$ cat src/rtl/mem_req_arbiter.sv
// rtl/mem_req_arbiter.sv - round-robin arbiter granting the flash transaction FSM to one crypto requester
module mem_req_arbiter #(
  parameter int NUM_REQ     = 2,
  parameter int TIMEOUT_CYC = 4096,
  localparam int GW         = (NUM_REQ > 1) ? $clog2(NUM_REQ) : 1
) (
  input  logic                  clk,
  input  logic                  rst_n,
  input  logic [NUM_REQ-1:0]    in_req_valid,
  input  logic [2*NUM_REQ-1:0]  in_req_opcode,
  input  logic [24*NUM_REQ-1:0] in_req_addr,
  output logic [NUM_REQ-1:0]    out_req_ack,
  output logic [NUM_REQ-1:0]    out_req_done,
  output logic [NUM_REQ-1:0]    out_req_err,
  input  logic [NUM_REQ-1:0]    in_req_wr_valid,
  input  logic [8*NUM_REQ-1:0]  in_req_wr_data,
  output logic [NUM_REQ-1:0]    out_req_wr_ready,
  output logic [NUM_REQ-1:0]    out_req_rd_valid,
  output logic [7:0]            out_req_rd_data,
  input  logic [NUM_REQ-1:0]    in_req_rd_ready,
  output logic                  out_cmd_valid,
  output logic [1:0]            out_cmd_opcode,
  output logic [23:0]           out_cmd_addr,
  input  logic                  in_fsm_cmd_ready,
  output logic                  out_wr_data_valid,
  output logic [7:0]            out_wr_data,
  input  logic                  in_fsm_data_ready,
  input  logic                  in_rd_data_valid,
  input  logic [7:0]            in_rd_data,
  output logic                  out_rd_ready,
  input  logic                  in_op_done,
  output logic [GW-1:0]         out_grant,
  output logic                  out_busy
);
  localparam int TW = $clog2(TIMEOUT_CYC + 1);
  localparam logic [TW-1:0] TIMER_MAX    = TW'(TIMEOUT_CYC);
  localparam logic [TW-1:0] TIMER_EXPIRE = TW'(TIMEOUT_CYC - 1);
  localparam logic [GW-1:0] LAST_IDX     = GW'(NUM_REQ - 1);

  typedef enum logic [1:0] {ST_ARB, ST_ISSUE, ST_BUSY, ST_RELEASE} state_t;

  state_t               state;
  logic [GW-1:0]        rr_ptr;
  logic [GW-1:0]        grant;
  logic [TW-1:0]        timer;
  logic [NUM_REQ-1:0]   grant_onehot;
  logic                 busy_st;
  logic                 win_found;
  logic [GW-1:0]        win_idx;
  logic [1:0]           win_opcode;
  logic [23:0]          win_addr;
  int                   win_dist;
  int                   cand_dist;

  // Winner is the valid requester with the smallest forward distance from rr_ptr.
  always_comb begin
    win_found = 1'b0;
    win_idx   = '0;
    win_dist  = NUM_REQ;
    cand_dist = 0;
    for (int i = 0; i < NUM_REQ; i++) begin
      cand_dist = i - int'(rr_ptr);
      if (cand_dist < 0) cand_dist = cand_dist + NUM_REQ;
      if (in_req_valid[i] && (cand_dist < win_dist)) begin
        win_found = 1'b1;
        win_idx   = GW'(i);
        win_dist  = cand_dist;
      end
    end
  end

  always_comb begin
    win_opcode = '0;
    win_addr   = '0;
    for (int i = 0; i < NUM_REQ; i++) begin
      if (win_idx == GW'(i)) begin
        win_opcode = in_req_opcode[2*i +: 2];
        win_addr   = in_req_addr[24*i +: 24];
      end
    end
  end

  always_comb begin
    grant_onehot = '0;
    for (int i = 0; i < NUM_REQ; i++) begin
      grant_onehot[i] = (grant == GW'(i));
    end
  end

  always_ff @(posedge clk) begin
    if (!rst_n) begin
      state          <= ST_ARB;
      rr_ptr         <= '0;
      grant          <= '0;
      timer          <= '0;
      out_cmd_valid  <= 1'b0;
      out_cmd_opcode <= '0;
      out_cmd_addr   <= '0;
      out_req_ack    <= '0;
      out_req_done   <= '0;
      out_req_err    <= '0;
    end else begin
      out_req_ack  <= '0;
      out_req_done <= '0;
      out_req_err  <= '0;
      case (state)
        ST_ARB: begin
          if (win_found) begin
            grant          <= win_idx;
            out_cmd_opcode <= win_opcode;
            out_cmd_addr   <= win_addr;
            out_cmd_valid  <= 1'b1;
            state          <= ST_ISSUE;
          end
        end
        // The FSM may still be booting, so no watchdog while waiting for acceptance.
        ST_ISSUE: begin
          if (in_fsm_cmd_ready) begin
            out_cmd_valid <= 1'b0;
            out_req_ack   <= grant_onehot;
            timer         <= '0;
            state         <= ST_BUSY;
          end
        end
        ST_BUSY: begin
          if (timer != TIMER_MAX) timer <= timer + TW'(1);
          if (in_op_done) begin
            out_req_done <= grant_onehot;
            state        <= ST_RELEASE;
          end else if (timer == TIMER_EXPIRE) begin
            out_req_err <= grant_onehot;
            state       <= ST_RELEASE;
          end
        end
        ST_RELEASE: begin
          rr_ptr <= (grant == LAST_IDX) ? '0 : grant + GW'(1);
          state  <= ST_ARB;
        end
        default: state <= ST_ARB;
      endcase
    end
  end

  assign busy_st = (state == ST_BUSY);

  always_comb begin
    out_wr_data_valid = 1'b0;
    out_wr_data       = '0;
    out_rd_ready      = 1'b0;
    for (int i = 0; i < NUM_REQ; i++) begin
      if (busy_st && grant_onehot[i]) begin
        out_wr_data_valid = in_req_wr_valid[i];
        out_wr_data       = in_req_wr_data[8*i +: 8];
        out_rd_ready      = in_req_rd_ready[i];
      end
    end
  end

  assign out_req_wr_ready = (busy_st && in_fsm_data_ready) ? grant_onehot : '0;
  assign out_req_rd_valid = (busy_st && in_rd_data_valid) ? grant_onehot : '0;
  assign out_req_rd_data  = in_rd_data;
  assign out_grant        = grant;
  assign out_busy         = (state != ST_ARB);

endmodule

$ cat config.mk
export PLATFORM = asap7
export DESIGN_NAME = mem_req_arbiter
export DESIGN_NICKNAME = d
export VERILOG_FILES = /design/src/rtl/mem_req_arbiter.sv
export SDC_FILE = /design/constraint.sdc
export NUM_CORES = 1
export LEC_CHECK = 0
export BUFFER_PORTS_ARGS = -buffer_cell BUFx4_ASAP7_75t_R
export CELL_PAD_IN_SITES_DETAIL_PLACEMENT = 1
export CELL_PAD_IN_SITES_GLOBAL_PLACEMENT = 2
export CORE_ASPECT_RATIO = 2
export CORE_UTILIZATION = 25
export CORNER = TC
export DETAILED_ROUTE_END_ITERATION = 12
export PLACE_DENSITY_LB_ADDON = 0.1
export SYNTH_ARGS = -nofsm -noshare
export SYNTH_HDL_FRONTEND = slang
export SYNTH_SLANG_ARGS = --single-unit
$ cat constraint.sdc
# times in ps, capacitances in fF
create_clock -name clk -period 270 [get_ports clk]
set_input_delay 54 -clock clk [delete_from_list [all_inputs] [get_ports clk]]
set_output_delay 54 -clock clk [all_outputs]
set_load 2 [all_outputs]
==> impl_results.md, run 1 <==
- Final instance area: 60.3 um^2
- Post-Syn Area: between 40 and 50 um^2
- Synth area leader: DFFHQNx1
- Placement Setup Slack: 4.22 ps
- Final Power: 0.000575 W
- DRT iter0 DRCs: between 40 and 50
- Longest Clk Path Bufs: 2
- Pin count of the biggest net entering global routing: 27
- Vias in the first global route: ~4000
- Simple-Gate Fraction of Synth Area: 0.236
- Die height: ~20 um
- Worst EP arrival: around 250 ps
- Yosys cell types: 32
- Hold WS: roughly 19 ps
- Clock Power Share: 0.191
- FILL cells: ~1000
- Synth cell count leaders: 72 x AO21x1, 55 x AND2x2, 50 x DFFHQNx1
- Placement Cell Area: 57.8 um^2
- Wire per inst: 2.01 um
- Die Area: approximately 220 um^2
- Leading post-synthesis cells by cell area: DFFHQNx1 36%, AO21x1 15%, AND2x2 12%
- Most common cell in the netlist: AO21x1
- Adder-Cell Fraction of Synth Area: 0
- Complex-gate fraction of the synthesized area: 0.295
- Sequential Power Share: 0.433
- Failing checks: negative setup slack
- Pwr Density: between 9000 and 10000 nW/um^2
- NetSw: around 0.00016 W
- Slew margin rel.: 0.815
- Area of the core: 161 um^2
- Sequential-to-total area share from yosys stat: 0.356
- Router iterations before antenna repair: 2
- Final Skew: approximately 3.2 ps
- Post-Syn Area per Cell: around 0.12 um^2
- Top_reg_cell synth: DFFHQNx1
- Ant diodes: 0
- Top-area cell type share of the netlist area: 0.356
- CTS Hold Buffers Added: 0
- Total clock buffers created by CTS: 5
- Root Buffer: BUFx4
- Crit end category: output port
- Asr flop ratio synth: 0
- Final net count: between 500 and 600
- Switch share: 0.283
- Area grow syn2layout: 47.2%
- Status: finished with violations
- Fraction of layout cells with a size suffix above 1: 0.563
- Detail Route Antenna Nets: 0
- Core Rows: 66
- WP data required: roughly 220 ps
- Gr usage total: 0.0685
- Worst skew pair latency: ~58 ps
- Final Hold Fails: 0
- Detailed Route WL: roughly 1.3 mm
- Vias: about 3700
- RSZ-0062 raised after global routing: true
- Slew at the pin closest to its max-slew limit: a little under 60 ps
- First-pass GRT wire length: 1.90 mm
- Clk slew on worst S/H paths: ~26 ps
- Maxcap violations: 0
- Internal Power: between 0.0004 and 0.0005 W
- Number of remaining DRC errors: 0
- Static Leak: ~60 nW
- Period utilization: 1.11
- Largest family of logic cells by synthesized area: compound AO/OA/AOI/OAI gates
- Slack of the critical path: -30.8 ps
- Vias per cell: just under 6
- Comb power frac: 0.376
- Synthesized instance count: approximately 350
- CTS tree: built
- Final worst path period need: approximately 300 ps
- Final setup vio count: 14
- Fmax: 3320 MHz
- Clock sink total: 50
- IO Port Bufs: 128
- Die Wd: between 10 and 15 um
- Critical path startpoint category: flip-flop
- Hold Path Class: input port to flip-flop
- Xor and xnor area share after synthesis: 0
- Starting Density: 0.255
- Io pins: around 150
- Hpwl dp: slightly below 1 mm
- Overflow after GRT: 0
- Reg2Reg Depth: 6
- Syn Nets: roughly 440
- Max-slew violation count: 0
- Crit path kind: flip-flop to output port
- Worst VDD drop: around 2600 uV
- Synth warn: 1
- #FFs+latches synth: 50
- Hold path cells: 2
- Critical path peak fanout: 12
- Final Wtd Congestion: 0.541
- CTS H-tree depth: 2
## final cells by class
| class | count | area [um^2] | share of cell area |
|---|---|---|---|
| Inverter | 48 | 2.13 | 0.0353 |
| Clock buffer | 7 | 0.656 | 0.0109 |
| Timing Repair Buffer | 165 | 16.8 | 0.279 |
| Multi-Input combinational cell | 226 | 22.3 | 0.370 |
| Tap cell | 132 | 3.85 | 0.0638 |
| Sequential cell | 50 | 14.6 | 0.242 |
## sequential cells by signal (all words and copies together) (netlist names)
signal / count
rr_ptr: 1
out_grant: 1
timer: 13
out_cmd_addr: 24
state: 2
out_req_ack: 2
out_cmd_opcode: 2
out_req_done: 2
out_cmd_valid: 1
out_req_err: 2
## critical path, stage by stage, from the launching register on
cell and delay, ps:
DFFHQNx1 68, BUFx6f 30, AND2x2 22, AO21x1 22, AND2x2 19, BUFx4 27
## placed cells by master, fill, tap and decap left out, drive strengths merged
master	Yosys	routed
AOI22	1	1
NAND2	7	7
OR2	3	3
NOR3	1	1
OAI22	1	1
AOI21	3	3
OA21	4	4
AND3	17	17
DFFHQN	50	50
NOR2	2	2
OAI21	5	5
INV	48	48
AND4	6	6
AO21	72	72
OA211	30	30
AO33	1	1
AND2	55	56
OR3	7	7
AND5	3	3
BUF	32	172
AO22	1	2
AOI221	1	1
AO221	1	1
OR5	1	1
OR4	2	2
## metrics by stage
step                      utilization  setup TNS [ps]  cells
final                           0.375            -335    628
after global routing            0.375            -462    628
after CTS                       0.369            -380    619
after detailed placement        0.360               0    607
after global placement          0.360               0    607
after floorplan                     -               0    354
## final timing paths
check        slack [ps]  startpoint                end
min                  19  in_op_done    out_req_done[1]
max reg2reg           6    timer[4]           timer[2]
min reg2reg          63    timer[7]           timer[7]
max                 -31   out_grant  out_wr_data_valid
## layer usage
| metal | vias up | track usage | wire (um) |
|---|---|---|---|
| M1 | 1481 | - | - |
| M2 | 1912 | 0.105 | 378 |
| M3 | 173 | 0.153 | 662 |
| M4 | 102 | 0.0264 | 79 |
| M5 | 10 | 0.0474 | 138 |
| M6 | 0 | 0.00204 | 1 |
| M7 | - | 0 | 0 |
## logic make-up after synthesis
family	Yosys count
flip-flops	50
buffers and inverters	80
AND/OR/NAND/NOR	104
AO/OA/AOI/OAI	120
## power groups by stage
stage / registers, W / clock network (W) / logic [W]
floorplan: 0.000258 / 0 / 0.000129
global placement: 0.000258 / 0 / 0.000205
detailed placement: 0.000258 / 0 / 0.000206
CTS: 0.000249 / 0.000113 / 0.000213
global route: 0.000250 / 0.000119 / 0.000228
finish: 0.000249 / 0.000110 / 0.000216
## what timing repair did
item,CTS,global route
cloned,1,1
setup buffers,5,9
endpoints found under the setup margin,15,23
pin swaps,4,4
gates resized for setup,12,2
No activity file was read; power rests on OpenSTA's default activity.
==> inputs of run 2 (changes only) <==
--- a/config.mk
+++ b/config.mk
@@ -5,13 +5,16 @@
 export SDC_FILE = /design/constraint.sdc
 export NUM_CORES = 1
 export LEC_CHECK = 0
+export ABC_AREA = 0
 export BUFFER_PORTS_ARGS = -buffer_cell BUFx4_ASAP7_75t_R
 export CELL_PAD_IN_SITES_DETAIL_PLACEMENT = 1
 export CELL_PAD_IN_SITES_GLOBAL_PLACEMENT = 2
 export CORE_ASPECT_RATIO = 2
+export CORE_MARGIN = 1
 export CORE_UTILIZATION = 25
 export CORNER = TC
 export DETAILED_ROUTE_END_ITERATION = 12
+export MAX_ROUTING_LAYER = M5
 export PLACE_DENSITY_LB_ADDON = 0.1
 export SYNTH_ARGS = -nofsm -noshare
 export SYNTH_HDL_FRONTEND = slang
==> impl_results.md, run 2 (same netlist as run 1, synthesis figures left out) <==
- Slew margin rel.: 0.824
- Period utilization: 1.10
- CTS tree: built
- Hold Crit Start: in_op_done
- First-pass GRT wire length: 1.89 mm
- Total clock buffers created by CTS: 5
- Critical path peak fanout: 11
- Wire per inst: 1.94 um
- Vias per cell: about 5.7
- CTS H-tree depth: 2
- DP Cell Count: 610
- Hold path cells: 2
- Most frequent cells in the layout: 131 x BUFx4, 72 x AO21x1, 54 x AND2x2
- Most common cell after layout, fill and taps aside: BUFx4
- Clock Power Share: 0.215
- Overflow after GRT: 0
- Final Wtd Congestion: about 0.56
- Endpoint, Worst Hold: out_req_done[1]
- Hold Path Class: input port to flip-flop
- Die height: 20.1 um
- Die Wd: 11.1 um
- Final Hold Fails: 0
- Final Skew: between 3 and 4 ps
- Pwr Density: slightly below 10000 nW/um^2
- Max-slew violation count: 0
- Detailed Route WL: approximately 1.2 mm
- Area of the core: 161 um^2
- Comb power frac: 0.362
- Fraction of layout cells with a size suffix above 1: 0.557
- IO Port Bufs: around 130
- Area grow syn2layout: 46.4%
- Final Power: between 0.0005 and 0.0006 W
- Clock sink total: 50
- Clk slew on worst S/H paths: ~30 ps
- Router iterations before antenna repair: 4
- Max FFs per register: 24
- Maxcap violations: 0
- FILL cells: 1030
- Status: finished with violations
- Reg2reg setup slack: roughly 1.5 ps
- WP data required: 216 ps
- Internal Power: 0.000423 W
- Hpwl dp: about 1000 um
- RR Endpoint: timer[5]
- Failing checks: negative setup slack
- Io pins: ~150
- Number of remaining DRC errors: 0
- TNS Setup: -284 ps
- Worst r2r src: state[1]
- Ant diodes: 0
- Worst VDD drop: 2320 uV
- Crit path kind: flip-flop to output port
- Critical path startpoint category: flip-flop
- DRT iter0 DRCs: 77
- Die Area: about 220 um^2
- Slack of the critical path: -25.7 ps
- Switch share: 0.280
- Detail Route Antenna Nets: 0
- Vias: 3566
- Final net count: about 580
- Static Leak: approximately 60 nW
- Final cell count without fillers: ~630
- Largest register by flop count: out_cmd_addr
- Gr usage total: 0.0882
- Worst EP arrival: between 200 and 250 ps
- Longest Clk Path Bufs: 2
- Vias in the first global route: between 3000 and 4000
- RSZ-0062 raised after global routing: true
- Hold WS: 17.7 ps
- Root Buffer: BUFx4
- Slew at the pin closest to its max-slew limit: approximately 56 ps
- Core Rows: 66
- NetSw: 0.000165 W
- Final worst path period need: just under 300 ps
- Final setup vio count: 14
- Sequential Power Share: 0.424
- Worst skew pair latency: roughly 60 ps
- Crit end category: output port
- Reg2Reg Depth: 6
- Largest regs: out_cmd_addr x24, timer x13
- Starting Density: 0.255
- Fmax: 3380 MHz
- Pin count of the biggest net entering global routing: 27
[run 2: changes by cell type in the layout (fill, tap and decap cells not counted), sizes merged]
| cell | previous run | this run |
|---|---|---|
| AO22 | 2 | 1 |
| BUF | 172 | 171 |
[run 2: metrics by stage]
stage | instance area (um^2) | setup slack, ps | utilization
final | 59.9 | -25.7 | 0.373
after global routing | 59.9 | -34.3 | 0.373
after global placement | 58.0 | 7.27 | 0.361
after floorplan | 41.0 | 5.56 | -
after CTS | 59.3 | -29.5 | 0.369
after detailed placement | 58.0 | 6.30 | 0.361
[run 2: layer usage]
layer	track usage	vias to the layer above	routed length (um)
M7	-	-	0
M6	-	0	0
M5	0.0445	0	129
M4	0.0259	113	74
M3	0.144	168	616
M2	0.116	1812	396
M1	-	1473	-
[run 2: worst max-delay path, cell delays in order, from the launching register on]
cell	delay, ps
DFFHQNx1	65
BUFx6f	28
AND2x2	22
AO21x1	21
AND2x2	19
BUFx4	26
[run 2: layout make-up]
cell class                      instances  area [um^2]  area share
Sequential cell                        50         14.6       0.243
Multi-Input combinational cell        225         22.0       0.366
Tap cell                              132         3.85      0.0642
Clock buffer                            8        0.860      0.0144
Inverter                               48         2.13      0.0355
Timing Repair Buffer                  163         16.6       0.276
[run 2: timing repair]
item,CTS,global route
resized for setup,8,2
setup buffers,1,7
pin swaps,0,3
hold buffers,0,0
setup endpoints to repair,15,15
hold endpoints to repair,0,0
gates cloned,0,1
[run 2: worst max path at each step]
stage	startpoint	endpoint	slack, ps	depth (start not counted)
global route	out_grant	out_wr_data[4]	-34	5
finish	out_grant	out_wr_data[3]	-26	5
CTS	out_grant	out_wr_data[3]	-30	5
floorplan	timer[3]	timer[6]	6	6
global placement	in_fsm_cmd_ready	timer[5]	7	6
detailed placement	in_fsm_cmd_ready	timer[5]	6	6
[run 2: power by group through the flow]
| stage | Sequential, W | Clock (W) | Combinational (W) |
|---|---|---|---|
| final | 0.000249 | 0.000126 | 0.000212 |
| after global routing | 0.000250 | 0.000134 | 0.000224 |
| after CTS | 0.000249 | 0.000129 | 0.000211 |
| after detailed placement | 0.000258 | 0 | 0.000207 |
| after global placement | 0.000258 | 0 | 0.000206 |
| after floorplan | 0.000258 | 0 | 0.000129 |
